===== src/rtl/dot_accum.sv =====
// dot_accum: sums LEN unsigned products into one saturating result and
// presents it on a valid/ready port, stalling the product stream while it waits.
module dot_accum #(
    parameter int PROD_W = 16,
    parameter int ACC_W  = 24,
    parameter int LEN    = 8
) (
    input  logic              clk,
    input  logic              rst,
    input  logic              clr,
    input  logic [PROD_W-1:0] prod,
    input  logic              prod_valid,
    output logic              prod_ready,
    output logic [ACC_W-1:0]  out_data,
    output logic              out_ovf,
    output logic              out_valid,
    input  logic              out_ready,
    output logic [7:0]        grp_cnt
);

    typedef enum logic {
        COLLECT,
        HOLD
    } state_t;

    localparam logic [7:0]       LAST   = 8'(LEN - 1);
    localparam logic [ACC_W-1:0] SAT_MX = {ACC_W{1'b1}};

    state_t           state_q, state_d;
    logic [ACC_W-1:0] acc_q, acc_d;
    logic [ACC_W-1:0] data_q, data_d;
    logic [7:0]       cnt_q, cnt_d;
    logic             sat_q, sat_d;
    logic             ovf_q, ovf_d;

    logic [ACC_W-1:0] acc_base;
    logic [7:0]       cnt_base;
    logic             sat_base;
    logic [ACC_W:0]   sum_w;
    logic [ACC_W-1:0] sum_sat;
    logic             sat_next;
    logic             accept;
    logic             take;
    logic             last;

    assign out_valid  = (state_q == HOLD);
    assign prod_ready = !out_valid || out_ready;
    assign accept     = prod_valid && prod_ready;
    assign take       = out_valid && out_ready;

    assign out_data = data_q;
    assign out_ovf  = ovf_q;
    assign grp_cnt  = cnt_q;

    // clr empties the partial group before a same-cycle product is added
    always_comb begin
        acc_base = acc_q;
        cnt_base = cnt_q;
        sat_base = sat_q;
        if (clr) begin
            acc_base = '0;
            cnt_base = '0;
            sat_base = 1'b0;
        end
    end

    always_comb begin
        sum_w    = {1'b0, acc_base} + {{(ACC_W + 1 - PROD_W){1'b0}}, prod};
        sum_sat  = sum_w[ACC_W] ? SAT_MX : sum_w[ACC_W-1:0];
        sat_next = sat_base | sum_w[ACC_W];
        last     = (cnt_base == LAST);
    end

    always_comb begin
        state_d = state_q;
        acc_d   = acc_base;
        cnt_d   = cnt_base;
        sat_d   = sat_base;
        data_d  = data_q;
        ovf_d   = ovf_q;

        if (accept) begin
            if (last) begin
                acc_d = '0;
                cnt_d = '0;
                sat_d = 1'b0;
            end else begin
                acc_d = sum_sat;
                cnt_d = cnt_base + 8'd1;
                sat_d = sat_next;
            end
        end

        unique case (state_q)
            COLLECT: begin
                if (accept && last) begin
                    data_d  = sum_sat;
                    ovf_d   = sat_next;
                    state_d = HOLD;
                end
            end
            HOLD: begin
                // a completing product in HOLD implies a take: zero-bubble reload
                if (accept && last) begin
                    data_d  = sum_sat;
                    ovf_d   = sat_next;
                    state_d = HOLD;
                end else if (take) begin
                    state_d = COLLECT;
                end
            end
            default: state_d = COLLECT;
        endcase
    end

    always_ff @(posedge clk) begin
        if (rst) begin
            state_q <= COLLECT;
            acc_q   <= '0;
            cnt_q   <= '0;
            sat_q   <= 1'b0;
            data_q  <= '0;
            ovf_q   <= 1'b0;
        end else begin
            state_q <= state_d;
            acc_q   <= acc_d;
            cnt_q   <= cnt_d;
            sat_q   <= sat_d;
            data_q  <= data_d;
            ovf_q   <= ovf_d;
        end
    end

endmodule


===== config.mk =====
export PLATFORM = ihp-sg13g2
export DESIGN_NAME = dot_accum
export DESIGN_NICKNAME = d
export VERILOG_FILES = /design/src/rtl/dot_accum.sv
export SDC_FILE = /design/constraint.sdc
export NUM_CORES = 1
export LEC_CHECK = 0
export BUFFER_PORTS_ARGS = -buffer_cell sg13g2_buf_4
export CELL_PAD_IN_SITES_DETAIL_PLACEMENT = 2
export CELL_PAD_IN_SITES_GLOBAL_PLACEMENT = 2
export CORE_MARGIN = 17
export CORE_UTILIZATION = 35
export CTS_CLUSTER_DIAMETER = 30
export DETAILED_ROUTE_END_ITERATION = 7
export PLACE_DENSITY_LB_ADDON = 0.1
export SLEW_MARGIN = 5
export SYNTH_ARGS = -nofsm -noshare
export SYNTH_HDL_FRONTEND = slang
export SYNTH_SLANG_ARGS = --single-unit

===== constraint.sdc =====
create_clock -name clk -period 5.8 [get_ports clk]
set_clock_uncertainty 0.2 [all_clocks]
set_input_delay 0.29 -clock clk [delete_from_list [all_inputs] [get_ports clk]]
set_output_delay 0.29 -clock clk [all_outputs]
set_load 0.1 [all_outputs]

Word-level counts from Yosys, hierarchy flattened
Index checks and enable logic that the tools add are counted.
{"block": "totals", "ff_bits": 59, "in_bits": 21, "output_inout_bits": 35}
{"block": "classes", "n_addsub": 2, "n_eq_ne": 1, "n_mux": 16, "n_bitwise": 2, "n_reduce_logical": 5}
{"cell": "24-bit two-way mux", "count": 5}
{"cell": "24-bit by 16-bit adder with 25-bit output", "count": 1}
{"cell": "8-bit two-way mux", "count": 3}
{"cell": "8-bit by 1-bit adder with 8-bit output, second input constant", "count": 1}
{"cell": "8-bit by 3-bit equality test with 1-bit output, second input constant", "count": 1}
{"cell": "1-bit two-way mux", "count": 7}
{"cell": "1-bit logical AND", "count": 3}
{"cell": "1-bit case mux with 2 select lines", "count": 1}
{"cell": "1-bit zero test", "count": 1}
{"cell": "1-bit logical OR", "count": 1}
{"cell": "1-bit inverter", "count": 1}
{"cell": "1-bit bitwise OR", "count": 1}

Depth between registers and ports, before layout
Gate-level depths: netlist of run 1.
{"block": "logic_depth", "ltp_word": 6, "ltp_mapped": 12}

Least setup slack after synthesis of run 1
Ideal clock, no wire load.
{"block": "synth_timing", "path_type": "reg-to-reg", "start": "register state_q, in the netlist out_valid", "end": "register acc_q[15]", "arrival_ns": 1.894, "t_required_ns": 5.462, "slack_ns": 3.568, "path_stages_with_launch": 8, "n_path_buf": 1, "period_less_slack_ns": 2.232, "path_cell_list": "dfrbpq_1 -> nand2b_1 -> and2_1 -> buf_8 -> nor2_1 -> nand2_1 -> and2_1 -> a221oi_1"}
{"block": "synth_between", "elab_chain_cells": 4}
{"element": "from (decl)", "line_no": "29", "source": "state_t state_q, state_d;"}
{"element": "from (signal assigned)", "line_no": "125", "source": "state_q <= state_d;"}
{"element": "1-bit zero test", "line_no": "47", "source": "assign prod_ready = !out_valid || out_ready;"}
{"element": "1-bit logical OR", "line_no": "47"}
{"element": "named net prod_ready", "line_no": "13", "source": "output logic prod_ready,"}
{"element": "1-bit logical AND", "line_no": "48", "source": "assign accept = prod_valid && prod_ready;"}
{"element": "24-bit two-way mux", "line_no": "82", "source": "if (accept) begin"}
{"element": "to (signal assigned)", "line_no": "119", "source": "acc_q <= '0;"}
{"element": "to (signal assigned)", "line_no": "126", "source": "acc_q <= acc_d;"}
{"element": "to (decl)", "line_no": "30", "source": "logic [ACC_W-1:0] acc_q, acc_d;"}
The timed path passes the listed nets, and every way through them passes these cells.
A chain may end at the register's enable or synchronous reset.

Worst setup path in the final report of run 1
{"block": "layout_timing", "start": "register acc_q[0]", "end": "register data_q[17], in the netlist out_data[17]"}
{"block": "layout_between", "elab_chain_cells": 4}
{"element": "24-bit two-way mux", "line_no": "60", "source": "if (clr) begin"}
{"element": "24-bit by 16-bit adder with 25-bit output", "line_no": "68", "source": "sum_w = {1'b0, acc_base} + {{(ACC_W + 1 - PROD_W){1'b0}}, prod};"}
{"element": "24-bit two-way mux", "line_no": "69", "source": "sum_sat = sum_w[ACC_W] ? SAT_MX : sum_w[ACC_W-1:0];"}
{"element": "24-bit two-way mux", "line_no": "96, 104"}
{"element": "to (signal assigned)", "line_no": "129", "source": "data_q <= data_d;"}
{"element": "to (decl)", "line_no": "31", "source": "logic [ACC_W-1:0] data_q, data_d;"}
No other way between the ends. The select of a mux whose other input is x is not followed.

==> qor.txt, run 1 <==
Outcome: complete, but fails checks
Failing checks: fanout limit
CTS HTree Levels: 4
Yosys top cell by area: dfrbpq_1
Core area: 21200 um2
End of the worst register-to-register path: out_data[17]
Yosys warning total: 1
Via/cell ratio: 5.95
CTS resizes: 0
Fmax: 389 MHz
RSZ-0062 raised after global routing: no
Final Max Slew Viols: 0
Static Leak: 770 nW
First-pass GRT wire length: 30900 um
Critical path class: register to register
Slew @ Worst Pin: 0.530 ns
DRC: 0
HP Class: input pin to register
Number of global-route vias before repair: 4452
IO Pins: 56
Slew HR: 78.9%
Setup TNS: 0 ns
Cell family with the largest share of critical-path delay: compound AO/OA/AOI/OAI gates
XOR/XNOR share of the synthesized area: 7.02%
Share of cells above drive strength 1: 13.7%
Final Wtd Congestion: 0.507
DP Area: 8570 um2
Final setup fails: 0
Hold path depth: 3
Compound-Gate Fraction of Synth Area: 18.9%
Simple-Gate Fraction of Synth Area: 26.3%
Ant diodes: 0
GR Overflow Total: 0
Critical path buffers and inverters: 1
Final worst path period share: 44.3%
Synth top area share: 37.8%
Critical Path AT: 2.53 ns
Worst hold endpoint: out_valid
Area growth, synth to finish: 22.4%
R2r startpoint: acc_q[0]
Peak supply drop: 1.59 mV
CP Capture Type: register
Fin nets: 684
Final Critical Period: 2.57 ns
Design area: 9360 um2
Max cap viols: 0
Post-DRT Antenna Nets: 0
Vert. Die Dim: 182 um
Largest net degree at the start of global routing: 17
Worst reg-to-reg setup slack: 3.23 ns
Initial Util: 36.1%
Syn avg cell area: 14.2 um2
Commonest cells after routing, fill and taps aside: 59 x dfrbpq_1, 59 x tiehi, 56 x o21ai_1
DIE WIDTH: 182 um
Critical path, cell by cell: a21o_1 -> a21oi_2 -> a221oi_1 -> a221oi_1 -> or3_2 -> a21oi_1 -> buf_1 -> a21oi_1 -> nand2b_1 -> a221oi_1
Register area share after synthesis: 37.8%
Critical Path Source Type: register
Flops & latches, synth: 59
Clk sinks: 59
FP Rows: 38
Antenna violations before repair: 0
DR vias: 3960
Max-fanout violation count: 1
Cell area after synthesis: 7650 um2
Top cells by area, synth: dfrbpq_1 38%, o21ai_1 6.6%, xnor2_1 5.5%
Cell Pwr Density: 133 nW/um2
First-pass DRT Iterations: 4
Post-Route WL: 19300 um
Hold Vio Cnt, Final: 0
Port bufs: 55
CTS Buf Count: 17
TritonCTS clock tree: done
Clock slew at reported path FFs: 0.03 ns
Hpwl dp: 15200 um
Worst Reg-to-Reg Cells: 10
Synth Instances: 537
CP most frequent cell: a221oi_1
Clock buffer depth: 2
WL/cell: 28.9 um
CP Max Fanout: 7
DRT iter0 DRCs: 184
Skew-Pair Late Insertion Delay: 0.30 ns
CP peak stage delay: 0.43 ns
Start point of the worst hold path: out_ready
Yosys cell types: 34
Critical path's slowest cell: a221oi_1
Ys flop type: dfrbpq_1
Largest family of logic cells by synthesized area: simple AND/OR/NAND/NOR gates
Post-synthesis mux area share: 1.19%
TAP cells: 0
WP data required: 5.76 ns
Root buffer cell: buf_8
DIE AREA: 33100 um2
GRT Total Usage: 8.18%
Yosys cell counts (5+ instances only):
master    count
and2_1       16
inv_1        17
xor2_1        8
nand3_1      18
a21oi_1      41
xnor2_1      29
nor2b_1      14
nand2b_1     10
buf_4         9
dfrbpq_1     59
nor2_1       55
o21ai_1      56
mux2_1        5
nor3_1       31
a21o_1        8
and3_1        6
nand2_1      54
a22oi_1      12
nor2_2        5
a221oi_1     18
nor4_1        6
buf_1        21
buf_8        11
tightest hold or removal path, cell delays in order:
cell      delay (ns)
buf_4           0.06
nand2b_1        0.10
a21oi_1         0.08
final cells by class:
type,count,area [um2]
Timing Repair Buffer,93,1080
Clock inverter,5,27.2
Tie cell,59,428
Sequential cell,59,2890
Fill cell,1452,11800
Inverter,17,92.5
Clock buffer,17,749
Multi-Input combinational cell,416,4090
cell families (layout without fill, tap and decap cells):
group	Yosys count	after routing
AND/OR/NAND/NOR	234	234
buffers and inverters	61	132
multiplexers	5	5
flip-flops	59	59
other	1	59
AO/OA/AOI/OAI	140	140
XOR/XNOR	37	37
routing by layer:
layer	wire length (um)	track usage, %	vias up
Metal3	8310	12.5	17
Metal1	-	-	2093
Metal2	10900	21.3	1850
Metal5	0	0	-
Metal4	86	0	0
how the worst max path moves through the flow:
stage	startpoint	endpoint	depth (start not counted)
6_report	acc_q[0]	out_data[17]	10
5_1_grt	acc_q[0]	out_data[17]	10
4_1_cts	acc_q[0]	out_data[17]	10
3_5_place_dp	clr	acc_q[3]	13
3_3_place_gp	clr	acc_q[3]	13
2_1_floorplan	out_valid	acc_q[15]	7
stage by stage:
stage / util [%] / hold slack (ns) / worst slack (ns) / cells / total power, mW
after floorplan: - / 0.0862 / 3.57 / 595 / 0.642
after global placement: 40.5 / 0.104 / 3.08 / 643 / 0.665
after detailed placement: 40.5 / 0.116 / 2.99 / 643 / 0.668
after CTS: 44.2 / 0.0646 / 3.23 / 666 / 1.25
after global routing: 44.2 / 0.0587 / 3.00 / 666 / 1.28
final: 44.2 / 0.0777 / 3.23 / 666 / 1.24
repair_timing:
item,4_1_cts,5_1_grt
hold buffers,1,0
setup buffers,0,0
hold endpoints to repair,1,0
report_power, final:
| group | total (mW) | switching [mW] | internal, mW |
|---|---|---|---|
| logic | 0.0977 | 0.0614 | 0.0362 |
| registers | 0.567 | 0.00645 | 0.560 |
| clock network | 0.576 | 0.160 | 0.415 |
| total | 1.24 | 0.228 | 1.01 |
state kept, by name, summed over array words and instances (netlist names):
name / count
acc_q: 24
grp_cnt: 8
out_data: 24
out_ovf: 1
out_valid: 1
sat_q: 1
(Power assumes the default switching activity.)
==> inputs of run 2 (changes only) <==
==> constraint.sdc (replaced) <==
create_clock -name clk -period 2.4 [get_ports clk]
set_clock_uncertainty 0.2 [all_clocks]
set_input_delay 0.12 -clock clk [delete_from_list [all_inputs] [get_ports clk]]
set_output_delay 0.12 -clock clk [all_outputs]
set_load 0.1 [all_outputs]
==> run 2 against run 1 <==
The run still ends with fanout limit unresolved. Via count up 2.8%. Global-route usage up 0.21 points. Core utilization increased by 1.2 points. Non-clock buffer count grew 21. Clock power is 140% higher. Largest cell class unchanged. Highest routed layer is now Metal5.
==> qor.txt, run 2 (synthesized netlist as in run 1, its figures left out) <==
Outcome: complete, but fails checks
Failing checks: fanout limit
Cell family with the largest share of critical-path delay: buffers and inverters
First-pass GRT wire length: 31500 um
Fin nets: 705
DIE WIDTH: 182 um
TritonCTS clock tree: done
Post-DRT Antenna Nets: 0
Pre-CTS setup slack: 0.169 ns
Clock slew at reported path FFs: 0.03 ns
CTS HTree Levels: 4
Fmax: 441 MHz
Root buffer cell: buf_8
WL Metal2: 11100 um
Final Critical Period: 2.27 ns
First-pass DRT Iterations: 4
CP Capture Type: register
Core area: 21200 um2
GRT Total Usage: 8.39%
Clock buffer depth: 2
Fin util: 45.4%
Skew-Pair Late Insertion Delay: 0.30 ns
Commonest cells after routing, fill and taps aside: 59 x dfrbpq_1, 59 x tiehi, 56 x o21ai_1, 56 x buf_4, 55 x nor2_1
WL/cell: 28.8 um
Area growth, synth to finish: 25.8%
Critical path buffers and inverters: 5
Port bufs: 55
CP peak stage delay: 0.36 ns
Final Wtd Congestion: 0.496
HP Class: input pin to register
Worst reg-to-reg setup slack: 0.19 ns
Critical Path AT: 2.23 ns
Setup TNS: 0 ns
Number of global-route vias before repair: 4530
Via/cell ratio: 5.93
Vert. Die Dim: 182 um
Critical path class: input pin to register
Hpwl dp: 15500 um
Smallest hold slack: 0.0100 ns
CTS Buf Count: 17
Largest net degree at the start of global routing: 17
CP most frequent cell: buf_2
Post-Route WL: 19800 um
Critical Path Source Type: input pin
Max-fanout violation count: 1
GR Overflow Total: 0
Total Power: 3.01 mW
Max cap viols: 0
Post-route setup slack: 0.132 ns
Clk sinks: 59
Peak supply drop: 6.79 mV
CP Max Fanout: 8
Slew HR: 87.6%
Metal4 WL: 250 um
Initial Util: 36.1%
Slew @ Worst Pin: 0.311 ns
IO Pins: 56
Final setup fails: 0
Static Leak: 761 nW
Critical path's slowest cell: dlygate4sd3_1
RSZ-0062 raised after global routing: no
Metal3 wire len: 8470 um
Final worst path period share: 94.5%
TAP cells: 0
WP data required: 2.37 ns
FP Rows: 38
Critical path, cell by cell: dlygate4sd3_1 -> buf_4 -> buf_2 -> buf_1 -> nor4_1 -> a221oi_1 -> or2_2 -> or3_2 -> a21oi_2 -> buf_2 -> mux2_1 -> a21o_1 -> a21oi_1
Hold Vio Cnt, Final: 0
DRC: 0
Cell Pwr Density: 313 nW/um2
DR vias: 4072
DRT iter0 DRCs: 192
Antenna violations before repair: 0
Share of cells above drive strength 1: 14.7%
DIE AREA: 33100 um2
Ant diodes: 0
Final Max Slew Viols: 0
[run 2: final timing paths]
kind                                  start      endpoint  cells past startpoint
worst max-delay path                    clr     acc_q[21]                     13
worst min-delay path               prod[11]  out_data[11]                      4
worst max register to register     acc_q[8]     acc_q[21]                     10
worst min register to register  out_data[4]   out_data[4]                      2
[run 2: through the flow]
step | instance area (um2) | instances
floorplan | 8070 | 595
global placement | 8650 | 652
detailed placement | 8650 | 652
CTS | 9590 | 684
global route | 9620 | 687
finish | 9620 | 687
[run 2: per-layer routing]
layer	part of all wire, %	GRT usage [%]
Metal4	1.3	0.108
Metal3	43	12.8
Metal2	56	21.8
Metal5	0.010	0
[run 2: layout make-up]
class / instances / area, um2
Clock buffer: 17 / 749
Clock inverter: 5 / 27.2
Fill cell: 1423 / 11500
Inverter: 17 / 92.5
Multi-Input combinational cell: 416 / 4100
Sequential cell: 59 / 2890
Tie cell: 59 / 428
Timing Repair Buffer: 114 / 1340
[run 2: what timing repair did]
action / in CTS / in global routing
setup buffers: 0 / 3
gates resized for setup: 0 / 3
hold buffers: 10 / 0
hold endpoints to repair: 25 / 0
endpoints found under the setup margin: 0 / 13
[run 2: power breakdown]
group          total [mW]  internal, mW  switching (mW)
Sequential           1.37          1.35          0.0159
Clock                1.39          1.00           0.391
Combinational       0.248        0.0975           0.151
Total                3.01          2.45           0.557
[run 2: worst min-delay path, delay by kind of cell]
family          cells  cell delay (ns)
simple gates        1             0.16
compound gates      2             0.12
buf+inv             1             0.07
==> inputs of run 3 (changes only) <==
--- a/config.mk
+++ b/config.mk
@@ -12,7 +12,7 @@
 export CORE_UTILIZATION = 35
 export CTS_CLUSTER_DIAMETER = 30
 export DETAILED_ROUTE_END_ITERATION = 7
-export PLACE_DENSITY_LB_ADDON = 0.1
+export PLACE_DENSITY = 0.79
 export SLEW_MARGIN = 5
 export SYNTH_ARGS = -nofsm -noshare
 export SYNTH_HDL_FRONTEND = slang
==> run 3 against run 2 <==
The flow still finishes with violations (fanout limit). Cell area hardly changed. Setup slack better by 0.035 ns. Cell count stayed put. Critical path depth stayed put. Wire length hardly changed. Sequential cell count stayed put. Power hardly changed. Register-to-register slack hardly changed. Sequential share of layout area hardly changed. Critical path type unchanged.
==> qor.txt, run 3 (synthesized netlist as in run 1, its figures left out) <==
Outcome: complete, but fails checks
Failing checks: fanout limit
Post-DRT Antenna Nets: 0
Ant diodes: 0
Slew @ Worst Pin: 0.323 ns
Clk sinks: 59
First-pass DRT Iterations: 4
HP Class: input pin to register
Metal3 wire len: 8300 um
R2r startpoint: acc_q[8]
Setup TNS: 0 ns
CP Max Fanout: 8
Port bufs: 55
TritonCTS clock tree: done
Cell family with the largest share of critical-path delay: buffers and inverters
Final worst path period share: 93.0%
Critical path class: input pin to register
CP Capture Type: register
Clock slew at reported path FFs: 0.03 ns
Initial Util: 36.1%
Metal4 WL: 397 um
First-pass GRT wire length: 31700 um
CP peak stage delay: 0.36 ns
WL Metal2: 11100 um
GR Overflow Total: 0
GRT Total Usage: 8.33%
DIE WIDTH: 182 um
CTS HTree Levels: 4
Max cap viols: 0
Hold Vio Cnt, Final: 0
Fillers: 1431
Cell Pwr Density: 313 nW/um2
Vert. Die Dim: 182 um
Fin nets: 705
Critical path buffers and inverters: 5
Area growth, synth to finish: 25.9%
WP data required: 2.35 ns
Commonest cells after routing, fill and taps aside: 59 x dfrbpq_1, 59 x tiehi, 56 x o21ai_1
Antenna violations before repair: 0
Number of global-route vias before repair: 4584
Final Max Slew Viols: 0
Worst reg-to-reg setup slack: 0.19 ns
Via/cell ratio: 6.07
IO Pins: 56
Skew-Pair Late Insertion Delay: 0.30 ns
WL/cell: 28.8 um
Slew HR: 87.1%
DIE AREA: 33100 um2
Post-Route WL: 19800 um
Start point of the worst hold path: prod[3]
Design area: 9630 um2
Share of cells above drive strength 1: 14.1%
Fmax: 448 MHz
Core area: 21200 um2
Max-fanout violation count: 1
RSZ-0062 raised after global routing: no
Final setup fails: 0
Final Critical Period: 2.23 ns
Static Leak: 760 nW
Critical Path Source Type: input pin
Post-CTS setup repair buffer count: 0
TAP cells: 0
Clock buffer depth: 2
FP Rows: 38
DRC: 0
DR vias: 4170
Worst Reg-to-Reg Cells: 10
Critical Path AT: 2.18 ns
Critical path, cell by cell: dlygate4sd3_1 -> buf_4 -> inv_1 -> buf_2 -> nand2_1 -> nor2_1 -> nand3_1 -> or3_2 -> a21o_1 -> buf_1 -> a21oi_1 -> a21oi_1 -> nor3_1
End of the worst register-to-register path: acc_q[5]
Hpwl dp: 15400 um
Largest net degree at the start of global routing: 17
CTS Buf Count: 17
CP most frequent cell: a21oi_1
DP Area: 8670 um2
Worst hold endpoint: acc_q[3]
Peak supply drop: 3.02 mV
Critical path's slowest cell: dlygate4sd3_1
Final Wtd Congestion: 0.523
DRT iter0 DRCs: 172
Hold path depth: 5
Root buffer cell: buf_8
run 3: cell count changes in the layout (fill, tap and decap cells not counted):
cell | previous run | this run
buf_8 | 1 | 2
a21oi_1 | 40 | 41
nor2b_2 | 0 | 1
a21oi_2 | 4 | 3
a21o_2 | 3 | 2
dlygate4sd3_1 | 10 | 11
buf_2 | 7 | 4
nor2b_1 | 14 | 13
buf_1 | 41 | 43
buf_4 | 56 | 55
a21o_1 | 7 | 8
run 3: worst register-to-register path: cells and delay by family, from the launching register on:
kind,cells,stage delay [ns]
simple gates,4,0.63
flops,1,0.26
compound gates,5,0.80
buf+inv,1,0.18
run 3: how the worst max path moves through the flow:
stage | start | end | slack [ns] | depth (start not counted)
6_report | clr | acc_q[5] | 0.17 | 13
5_1_grt | clr | acc_q[5] | 0.001 | 13
4_1_cts | clr | acc_q[5] | 0.11 | 13
3_5_place_dp | clr | acc_q[5] | 0.18 | 12
3_3_place_gp | clr | acc_q[5] | 0.24 | 12
2_1_floorplan | out_valid | acc_q[15] | 0.17 | 7
run 3: metal layers:
layer / track usage, % / share of wire, % / vias to the layer above
Metal4: 0.244 / 2.0 / 0
Metal1: - / - / 2139
Metal2: 22.0 / 56 / 1965
Metal3: 12.2 / 42 / 66
Metal5: 0 / 0 / -
run 3: area by class of cell:
type,instances,area [um2],area share [%]
Sequential cell,59,2890,30.0
Inverter,17,92.5,0.961
Tie cell,59,428,4.45
Clock inverter,5,27.2,0.283
Multi-Input combinational cell,416,4090,42.5
Clock buffer,17,749,7.78
Timing Repair Buffer,114,1350,14.0
run 3: stage by stage:
stage / hold WS, ns / setup WS, ns / instances / utilization [%] / power [mW]
after floorplan: 0.0474 / 0.168 / 595 / - / 1.55
after global placement: 0.0657 / 0.244 / 654 / 40.9 / 1.61
final: 0.0207 / 0.167 / 687 / 45.5 / 3.01
after CTS: 0.000716 / 0.110 / 687 / 45.5 / 3.02
after global routing: 0.0338 / 0.00149 / 687 / 45.5 / 3.11
after detailed placement: 0.0687 / 0.180 / 654 / 40.9 / 1.62
run 3: what timing repair did:
item,in CTS,in global routing
hold buffers,11,0
gates resized for setup,0,2
hold endpoints to repair,31,0
setup endpoints to repair,0,20
run 3: where the power goes:
part           switching (mW)  internal [mW]
registers              0.0166           1.35
logic                   0.150         0.0983
clock network           0.389           1.00
